File: src/rtl/shift_normalizer.sv
// Iterative normalizer: shifts one bit per clock until the first set bit reaches
// the MSB (left) or LSB (right), reporting the normalized word and shift count.
module shift_normalizer #(
  parameter int WIDTH = 8,
  parameter int CNT_W = 3
) (
  input  logic             Clock,
  input  logic             Reset,
  input  logic             Start,
  input  logic             Direction,
  input  logic [WIDTH-1:0] Data_In,
  output logic             Busy,
  output logic             Done,
  output logic [WIDTH-1:0] Data_Out,
  output logic [CNT_W-1:0] Shift_Count,
  output logic             Zero
);

  // state   | meaning
  // IDLE    | waiting for Start
  // SHIFT   | shifting working register toward the target end
  // DONE_ST | one-cycle result-valid pulse
  localparam logic [1:0] IDLE    = 2'd0;
  localparam logic [1:0] SHIFT   = 2'd1;
  localparam logic [1:0] DONE_ST = 2'd2;

  localparam logic [CNT_W-1:0] CNT_ONE = {{(CNT_W-1){1'b0}}, 1'b1};

  logic [1:0]       state;
  logic [WIDTH-1:0] work;
  logic [CNT_W-1:0] count;
  logic             dir;
  logic             target_bit;

  assign target_bit = dir ? work[0] : work[WIDTH-1];

  always_ff @(posedge Clock) begin
    if (Reset) begin
      state       <= IDLE;
      work        <= '0;
      count       <= '0;
      dir         <= 1'b0;
      Data_Out    <= '0;
      Shift_Count <= '0;
      Zero        <= 1'b0;
    end else begin
      case (state)
        IDLE: begin
          if (Start) begin
            work  <= Data_In;
            dir   <= Direction;
            count <= '0;
            if (Data_In == '0) begin
              state       <= DONE_ST;
              Data_Out    <= '0;
              Shift_Count <= '0;
              Zero        <= 1'b1;
            end else begin
              state <= SHIFT;
            end
          end
        end
        SHIFT: begin
          if (target_bit) begin
            state       <= DONE_ST;
            Data_Out    <= work;
            Shift_Count <= count;
            Zero        <= 1'b0;
          end else begin
            // Logical shift; a nonzero operand terminates before count can wrap.
            work  <= dir ? (work >> 1) : (work << 1);
            count <= count + CNT_ONE;
          end
        end
        DONE_ST: state <= IDLE;
        default: state <= IDLE;
      endcase
    end
  end

  assign Busy = (state != IDLE);
  assign Done = (state == DONE_ST);

endmodule

File: config.mk
export PLATFORM = asap7
export DESIGN_NAME = shift_normalizer
export DESIGN_NICKNAME = d
export VERILOG_FILES = /design/src/rtl/shift_normalizer.sv
export SDC_FILE = /design/constraint.sdc
export NUM_CORES = 1
export LEC_CHECK = 0
export BUFFER_PORTS_ARGS = -buffer_cell BUFx3_ASAP7_75t_R
export CORE_ASPECT_RATIO = 0.75
export CORE_UTILIZATION = 52
export CORNER = WC
export DETAILED_ROUTE_END_ITERATION = 10
export GPL_TIMING_DRIVEN = 0
export PLACE_DENSITY = 0.78
export SLEW_MARGIN = 40
export SYNTH_ARGS = -nofsm -noshare
export SYNTH_HDL_FRONTEND = slang
export SYNTH_SLANG_ARGS = --single-unit
File: constraint.sdc
# times in ps, capacitances in fF
create_clock -name Clock -period 360 [get_ports Clock]
set_input_delay 18 -clock Clock [delete_from_list [all_inputs] [get_ports Clock]]
set_output_delay 18 -clock Clock [all_outputs]
set_load 1 [all_outputs]
; Word-level counts from Yosys, hierarchy flattened
; Cells that the tools add are included.
[totals]
n_memories = 0
input_bits = 12
ramBits = 0
output_inout_bits = 14
latch_bits = 0
ff_bits = 26
mem_bits_ro = 0
wordCells = 46
[classes]
reduce_logical = 8
n_eq_ne = 6
shift = 0
div = 0
order_cmp = 0
addsub = 1
bitwise_logic = 0
muxes = 24
n_mul = 0
[op_table]
columns = op, count
row1 = $mux 8, 6
row2 = $pmux 8 s2, 2
row3 = $mux 3, 5
row4 = $pmux 3 s2, 2
row5 = $logic_not 8->1, 1
row6 = $ne 2x2->1 const B, 4
row7 = $mux 2, 3
row8 = $mux 1, 4
row9 = $pmux 2 s2, 1
row10 = $reduce_and 2->1, 2
row11 = $reduce_and 4->1, 1
row12 = $reduce_bool 2->1, 2
row13 = $add 3x1->3 const B, 1
row14 = $reduce_and 3->1, 1
row15 = $eq 2x1->1 const B, 1
row16 = $eq 2x2->1 const B, 1
row17 = $logic_not 2->1, 1
row18 = $pmux 1 s2, 1

; Logic depth before layout (Yosys ltp)
; Gate-level depths: netlist of the first run.
[logic_depth]
depth_word = 4
ltp_mapped = 7
depth_no_buf = 4

; Least setup slack after synthesis of the first run
; OpenSTA, ideal clock, no wires.
[synth_timing]
path_kind = reg-to-reg
startpoint = reg state[0]
endpoint = reg work[1]
arrival_time_ps = 326.4
slack_ps = 6.7
setup_ps = 26.9
stages_incl_launch_ff = 7
path_buffers = 2
required_time_ps = 333.1
synth_period_minus_slack_ps = 353.3
cell_sequence = DFFHQNx1 INVx1 OA21x2 BUFx2 AO21x1 OA211x2 BUFx6f
[synth_between]
elab_chain_cells = 3
elab_cells_between_ends = 7
classes_between = 3 x eq/ne / 1 x mux / 3 x reduce/logical
[synth_lines]
columns = element, line_no
row1 = start: declaration, 29  ; logic [1:0] state;
row2 = start signal: assignment, 39  ; state <= IDLE;
row3 = start signal: assignment, 54  ; state <= DONE_ST;
row4 = start signal: assignment, 59  ; state <= SHIFT;
row5 = $eq 2x1->1 or $logic_not 2->1 (tied branches), 47  ; case (state)
row6 = $ne 2x2->1 (no source line) or $reduce_bool 2->1 (tied branches), n/a
row7 = $reduce_and 3->1 (no source line), n/a
row8 = end signal: assignment, 50  ; work <= Data_In;
row9 = end signal: assignment, 71  ; work <= dir ? (work >> 1) : (work << 1);
row10 = end: declaration, 30  ; logic [WIDTH-1:0] work;
; Several ways; a longest one is shown, not always the timed one.
; A chain may end at the register's enable or synchronous reset.

; Worst setup path after layout of the first run
[layout_timing]
startpoint = reg dir
endpoint = reg work[1]
[layout_between]
elab_chain_cells = 3
elab_cells_between_ends = 6
classes_between = 1 x eq/ne / 4 x mux / 1 x reduce/logical
[layout_lines]
columns = element, line_no
row1 = start: declaration, 32  ; logic dir;
row2 = start signal: assignment, 51  ; dir <= Direction;
row3 = $mux 8 or $mux 1 (tied branches), "71, 35"
row4 = $mux 8 or $ne 2x2->1 (tied branches), n/a
row5 = $pmux 8 s2 or $reduce_and 3->1 (tied branches), n/a
; Several ways; a longest one is shown, not always the timed one. The select of a mux whose other input is x is not followed.

==> results of run 1 <==
[power groups by stage]
stage	Sequential [mW]	Clock, mW	Combinational, mW
after floorplan	0.0817	0	0.0453
after global placement	0.0827	0	0.0540
after detailed placement	0.0825	0	0.0542
after CTS	0.0791	0.0257	0.0564
after global routing	0.0795	0.0279	0.0613
final	0.0791	0.0252	0.0587
[per-layer routing]
metal | part of all wire, % | wire length, µm | global-route usage [%] | up-vias
M7 | 0 | 0 | 0 | -
M6 | 0 | 0 | 0 | 0
M5 | 4.0 | 17 | 2.05 | 0
M4 | 8.2 | 35 | 2.45 | 20
M3 | 45 | 192 | 12.9 | 98
M2 | 42 | 179 | 17.7 | 892
M1 | - | - | - | 717
[sequential cells by signal, summed over array words and instances (netlist names)]
signal,flops
dir,1
Shift_Count,3
state,2
work,8
Zero,1
count,3
Data_Out,8
[critical path: cells and delay by family, from the launching register on]
family,cells,cell delay (ps)
AOI/OAI and AO/OA,3,134
buffers and inverters,3,102
DFF,1,92
and+or+nand+nor,1,32
[worst max-delay path by stage]
stage / from / end / slack, ps
floorplan: state[0] / work[1] / 7
global placement: state[0] / work[1] / -19
detailed placement: state[0] / work[1] / -20
CTS: dir / work[1] / 1
global route: dir / work[1] / -2
finish: dir / work[1] / 5
[layout make-up]
type	count	area share (%)
multi-input cells	121	45.4
flip-flops and latches	26	27.3
repair buffers	31	9.49
plain buffers	22	8.60
well taps	42	4.40
inverters	25	4.04
clock buffers	3	0.786
[what timing repair did]
action | CTS | global route
pin swaps | 0 | 1
hold buffers | 0 | 0
setup endpoints to repair | 19 | 17
setup buffers | 2 | 4
gates resized for setup | 3 | 4
[cell usage after synthesis, drive strengths merged]
cell type | count | area share (%)
AOI211 | 1 | 0.74
OAI21 | 2 | 0.99
NOR2 | 28 | 10
NAND2 | 5 | 1.9
AOI21 | 4 | 2.0
NAND3 | 1 | 1.2
OA22 | 1 | 0.62
OR4 | 4 | 1.7
NOR3 | 1 | 0.68
OAI22 | 1 | 0.62
AOI221 | 2 | 1.7
INV | 25 | 4.7
DFFHQN | 26 | 32
OA211 | 19 | 9.4
OA21 | 8 | 3.5
AND4 | 2 | 0.87
AO211 | 2 | 2.0
OR2 | 3 | 1.1
AO21 | 30 | 11
AND2 | 4 | 1.7
BUF | 22 | 9.6
OR3 | 3 | 1.1
[cell families (layout without fill, tap and decap cells)]
family          count (synthesis)  after routing  synth area share (%)
compound gates                 70             70                  32.8
buf+inv                        47             81                  14.2
flops                          26             26                  32.3
simple gates                   51             51                  20.8
==> results_dict.tcl, run 1 <==
set metrics [dict create \
    status "finished clean" \
    hold_path_class "in -> reg" \
    worstPathArrival_ps 434 \
    cts_tree "done" \
    die_h_um 7.82 \
    grt_max_degree 14 \
    gp_congestion 0.483 \
    routed_wl_um 425 \
    setup_viol 0 \
    ir_drop_uv 2440 \
    comb_power_share_pct 36.0 \
    viasPerCell 6.40 \
    multiInputGateArea_um2 12.6 \
    finalCritPeriodShare_pct 98.7 \
    grt_pass1_vias 1556 \
    rows 21 \
    fin_cells 270 \
    synth_cell_types 25 \
    dp_cells 261 \
    required_ps 439 \
    port_buffers 25 \
    pre_cts_ws_ps -19.7 \
    grt.total_usage_pct 7.18 \
    finClkSkew_ps 7.51 \
    routed-via-count 1727 \
    whs_endpoint "state[0]" \
    clock_sinks 26 \
    worstRegToRegCells 7 \
    cts.clk_slew.worst_paths_ps 63 \
    h-tree-depth 1 \
    synth_area_um2 23.5 \
    route.detailed.drc 0 \
    die_area_um2 76.4 \
    min_period_ps 355 \
    initial_core_util_pct 53.7 \
    syn_to_final_growth_pct 18.4 \
    diodes 0 \
    yosys_warnings 1 \
    fin_ws_ps 4.71 \
    cp-end-kind "flop" \
    r2r-end "work[1]" \
    syn_avg_cell_area_um2 0.121 \
    tightest_slew_ps 90.1 \
    synth_seq_area_share_pct 32.3 \
    ant_nets 0 \
    cp_slowest_cell "DFFHQNx1" \
    fin_total_pwr_mw 0.163 \
    core-area_um2 43.8 \
    start_kind "flop" \
    seqPwrFrac_pct 48.5 \
    synth_seq_cells 26 \
    internal_power_mw 0.112 \
    path_cells "BUFx6f > AND2x4 > AO211x2 > BUFx6f > AO21x1 > OA211x2 > BUFx6f" \
    maxSlewViolCount 0 \
    clockBufferDepth 2 \
    synthCells 194 \
    p_leak_nw 385 \
    fin_setup_tns_ps 0 \
    finalHoldViolCount 0 \
    fmax_mhz 2810 \
    switchingPower_mw 0.0502 \
    drt_iter0_markers 34 \
    synth_nets 206 \
    nets 242 \
    relSlewSlack_pct 71.8 \
    path_class "reg -> reg" \
    ios 26 \
    avgRoutedWirePerCell_um 1.57 \
    power_density_mw_per_mm2 5860 \
    placed_area_um2 26.9 \
    layout-drive-gt1-share_pct 42.5 \
    overflow 0 \
    cp_common_cell "BUFx6f" \
    holdPathStages 4 \
    cp_max_fo 10 \
    min_from "Start" \
    dr.pass1.iters 3 \
    dieWidth_um 9.76 \
    switching_share_pct 30.8 \
    hold_ws_ps 8.20 \
    grt_pass1_wl_um 708 \
    grt_setup_unrepaired "yes" \
    r2r_setup_slack_ps 5 \
    num-fill-cells 240 \
    final_area_um2 27.8 \
    timing.rr.start "dir" \
    cp_slowest_stage_delay_ps 92 \
    p_clk_share_pct 15.5 \
    final_cell_mix "30 x BUFx3, 30 x AO21x1, 28 x NOR2x1" \
    drv_cap 0 \
    seq_area_um2 7.58 \
    dp_hpwl_um 325 \
    post-route-util_pct 63.5 \
    cts_buffers 3 \
    clk_latency_ps 74 \
    cts_root_buf "BUFx2" \
]
Power figures use the tool's default switching activity.
==> run 2: changes to the inputs <==
REMOVE_ABC_BUFFERS = 1   (was not set)
==> run 2 against run 1 <==
Non-clock buffer count is 9 lower. Worst hold slack worse by 1.5 ps. Largest power group unchanged. Design area fell by 2.6%. Critical endpoint unchanged. Total power shrank 0.94%.
==> results_dict.tcl, run 2 (same netlist as run 1, synthesis figures left out) <==
set metrics [dict create \
    status "finished clean" \
    required_ps 419 \
    routed_wl_um 442 \
    fin_total_pwr_mw 0.162 \
    setup_viol 0 \
    syn_to_final_growth_pct 15.3 \
    grt_pass1_wl_um 705 \
    layout-drive-gt1-share_pct 42.3 \
    overflow 0 \
    cts.clk_slew.worst_paths_ps 70 \
    final_common_cell "AO21x1" \
    dieWidth_um 9.76 \
    route.detailed.drc 0 \
    fin_cells 264 \
    finalHoldViolCount 0 \
    die_area_um2 76.4 \
    relSlewSlack_pct 50.6 \
    diodes 0 \
    port_buffers 25 \
    min_period_ps 355 \
    wl_m4_um 44 \
    wl_m3_um 223 \
    grt_setup_unrepaired "yes" \
    fmax_mhz 2820 \
    cts_tree "done" \
    avgRoutedWirePerCell_um 1.67 \
    wl_m2_um 162 \
    cts_root_buf "BUFx2" \
    clk_latency_ps 78 \
    routed-via-count 1735 \
    p_leak_nw 356 \
    cts_buffers 3 \
    clockBufferDepth 2 \
    ir_drop_uv 2430 \
    dp_cells 239 \
    num-fill-cells 227 \
    worstPathArrival_ps 414 \
    hold_path_class "in -> reg" \
    finalCritPeriodShare_pct 98.7 \
    gp_congestion 0.463 \
    ios 26 \
    maxSlewViolCount 0 \
    drt_iter0_markers 24 \
    grt_max_degree 31 \
    die_h_um 7.82 \
    reg_top3 "Data_Out: 8 flops, work: 8 flops" \
    power_density_mw_per_mm2 5960 \
    dp_hpwl_um 285 \
    grt_pass1_vias 1603 \
    initial_core_util_pct 53.7 \
    cp_max_fo 13 \
    drv_cap 0 \
    cp-end-kind "flop" \
    path_class "reg -> reg" \
    grt.total_usage_pct 7.09 \
    rows 21 \
    finClkSkew_ps 8.35 \
    tightest_slew_ps 158 \
    viasPerCell 6.57 \
    final_cell_mix "30 x AO21x1, 28 x NOR2x1, 27 x BUFx3" \
    post-route-util_pct 61.9 \
    core-area_um2 43.8 \
    ant_nets 0 \
    clock_sinks 26 \
    h-tree-depth 1 \
    dr.pass1.iters 2 \
    start_kind "flop" \
    nets 235 \
]
run 2: worst paths after layout:
check | start | endpoint | slack [ps] | depth (start not counted)
worst max-delay path | dir | work[1] | 5 | 4
worst min-delay path | Data_In[7] | work[7] | 7 | 3
worst max register to register | dir | work[1] | 5 | 4
worst min register to register | Zero | Zero | 84 | 1
run 2: what timing repair did:
item	in CTS	in global routing
resized for setup	6	2
endpoints found under the hold margin	3	1
setup buffers	10	4
setup endpoints to repair	26	21
pin swaps	1	4
hold buffers	5	1
cloned	0	2
run 2: power by group:
group / leakage, nW / total [mW] / internal [mW] / switching (mW)
registers: 70.5 / 0.0805 / 0.0746 / 0.00588
clock network: 3.89 / 0.0291 / 0.00782 / 0.0212
logic: 282 / 0.0520 / 0.0259 / 0.0257
total: 356 / 0.162 / 0.108 / 0.0529
run 2: critical path, stage by stage (launching register included):
cell      delay (ps)
DFFHQNx2         119
INVx1             45
AO211x2           91
AO21x1            40
OA211x2           38
run 2: layout make-up:
class                           instances  area (µm²)  area share (%)
Sequential cell                        26        7.63            28.1
Clock buffer                            3       0.219           0.807
Timing Repair Buffer                   44        3.75            13.8
Inverter                               25        1.12            4.14
Tap cell                               42        1.22            4.52
Clock inverter                          1      0.0729           0.269
Multi-Input combinational cell        123        13.1            48.3
run 2: layer usage:
metal | GRT usage (%) | part of all wire (%)
M6 | 0 | 0
M5 | 1.70 | 2.7
M4 | 3.28 | 10
M7 | 0 | 0
M2 | 13.8 | 37
M3 | 15.6 | 50
run 2: metrics by stage:
step                setup TNS, ps  area (µm²)  setup WS (ps)  hold WS (ps)
finish                          0        27.1           4.82          6.72
global route                -2.97        27.1          -1.69          3.01
global placement            -2530        24.7           -131          72.2
floorplan                   -1237        21.3          -67.7          9.32
detailed placement          -1969        24.7           -101          72.2
CTS                        -0.260        26.4         -0.260         0.806
==> run 3: changes to the inputs <==
CORE_UTILIZATION = 57   (was 52)
PLACE_DENSITY = 0.81   (was 0.78)
SETUP_SLACK_MARGIN = 30.0   (was not set)
clock period = 350 ps   (was 360 ps; I/O delays follow)
==> run 3 against run 2 <==
Clock-buffer cell count did not move. Largest power group unchanged. First-iteration DRC count is 79% higher. Cell count up 1.1%.
==> results_dict.tcl, run 3 (same netlist as run 1, synthesis figures left out) <==
set metrics [dict create \
    drv_cap 0 \
    gp_congestion 0.472 \
    clk_latency_ps 79 \
    avgRoutedWirePerCell_um 1.74 \
    finalHoldViolCount 0 \
    worstPathArrival_ps 399 \
    initial_core_util_pct 59.3 \
    r2r-end "Data_Out[7]" \
    grt.total_usage_pct 8.26 \
    min_from "Data_In[0]" \
    core-area_um2 39.7 \
    die_area_um2 71.2 \
    clock_sinks 26 \
    routed-via-count 1821 \
    ios 26 \
    p_leak_nw 395 \
    cp-end-kind "flop" \
    whs_endpoint "work[0]" \
    h-tree-depth 1 \
    drt_iter0_markers 43 \
    r2r_setup_slack_ps 12 \
    tightest_slew_ps 171 \
    pre_cts_ws_ps -113 \
    cts.clk_slew.worst_paths_ps 71 \
    holdPathStages 4 \
    fin_cells 267 \
    fin_total_pwr_mw 0.173 \
    cts_root_buf "BUFx2" \
    timing.rr.start "state[0]" \
    grt_max_degree 32 \
    grt_setup_unrepaired "yes" \
    fin_ws_ps 11.8 \
    routed_wl_um 464 \
    reg_top3 "Data_Out: 8 flops, work: 8 flops" \
    required_ps 411 \
    route.detailed.drc 0 \
    viasPerCell 6.82 \
    path_cells "BUFx6f > NAND3x2 > NOR3x2 > AOI21x1 > BUFx6f > AO21x1" \
    relSlewSlack_pct 46.6 \
    finClkSkew_ps 7.42 \
    dieWidth_um 9.41 \
    die_h_um 7.56 \
    fin_setup_tns_ps 0 \
    hold_ws_ps 0.510 \
    grt_pass1_vias 1772 \
    dp_cells 237 \
    cp_common_cell "BUFx6f" \
    ir_drop_uv 2090 \
    fmax_mhz 2960 \
    syn_to_final_growth_pct 20.8 \
    cp_slowest_cell "DFFHQNx2" \
    finalCritPeriodShare_pct 96.6 \
    setup_viol 0 \
    hold_path_class "in -> reg" \
    port_buffers 25 \
    cts_tree "done" \
    status "finished clean" \
    diodes 0 \
    clockBufferDepth 2 \
    ant_nets 0 \
    power_density_mw_per_mm2 6110 \
    cp_max_fo 13 \
    final_common_cell "BUFx3" \
    overflow 0 \
    path_class "reg -> reg" \
    maxSlewViolCount 0 \
    dp_hpwl_um 273 \
    worstRegToRegCells 6 \
    nets 240 \
    grt_pass1_wl_um 770 \
    min_period_ps 338 \
    layout-drive-gt1-share_pct 44.5 \
    final_cell_mix "32 x BUFx3, 30 x AO21x1, 28 x NOR2x1" \
    rows 20 \
    cp_slowest_stage_delay_ps 114 \
    dr.pass1.iters 3 \
    cts_buffers 3 \
    start_kind "flop" \
]
-- run 3: changes by cell type in the layout (fill, tap and decap cells not counted), sizes merged --
cell and change:
AO211 +1, OA21 +1, AOI21 -1, BUF +3, AND2 +1
-- run 3: cell type report --
cell class / instances / area (µm²)
sequential: 26 / 7.63
fill: 196 / 11.3
clock inverter: 1 / 0.0729
tap: 40 / 1.17
inverter: 25 / 1.17
timing repair buffer: 47 / 4.59
multi-input combinational: 125 / 13.5
clock buffer: 3 / 0.219
-- run 3: how the worst max path moves through the flow --
stage,end,cells past startpoint,slack [ps],startpoint
global placement,Shift_Count[0],4,-142,dir
detailed placement,Shift_Count[0],4,-113,dir
CTS,count[1],4,12,dir
global route,Data_Out[6],6,1,state[0]
finish,Data_Out[7],6,12,state[0]
floorplan,Shift_Count[0],4,-78,dir
-- run 3: layer usage --
layer  GRT usage, %  vias up  wire, µm
M1                -      720         -
M2             17.1      963       157
M3             17.7      120       240
M4             3.34       18        54
M5             1.82        0        11
M6                0        0         0
M7                0        -         0
-- run 3: report_power, final --
group	internal, mW	switching, mW
Combinational	0.0316	0.0287
Sequential	0.0767	0.00571
Clock	0.00805	0.0222
Total	0.116	0.0565
-- run 3: critical path: cells and delay by family, from the launching register on --
family / cells / cell delay [ps]
buf+inv: 2 / 80
flops: 1 / 114
compound gates: 2 / 62
simple gates: 2 / 61
-- run 3: timing repair --
action,in CTS,in global routing
hold endpoints to repair,2,1
gates resized for setup,20,3
pin swaps,10,5
gates cloned,3,1
hold buffers,2,1
setup buffers,17,2
endpoints found under the setup margin,27,27
-- run 3: stage by stage --
stage / utilization (%) / instance area (µm²)
6_report: 71.6 / 28.4
5_1_grt: 71.6 / 28.4
4_1_cts: 70.3 / 27.9
3_5_place_dp: 62.1 / 24.6
3_3_place_gp: 62.1 / 24.6
2_1_floorplan: - / 21.3
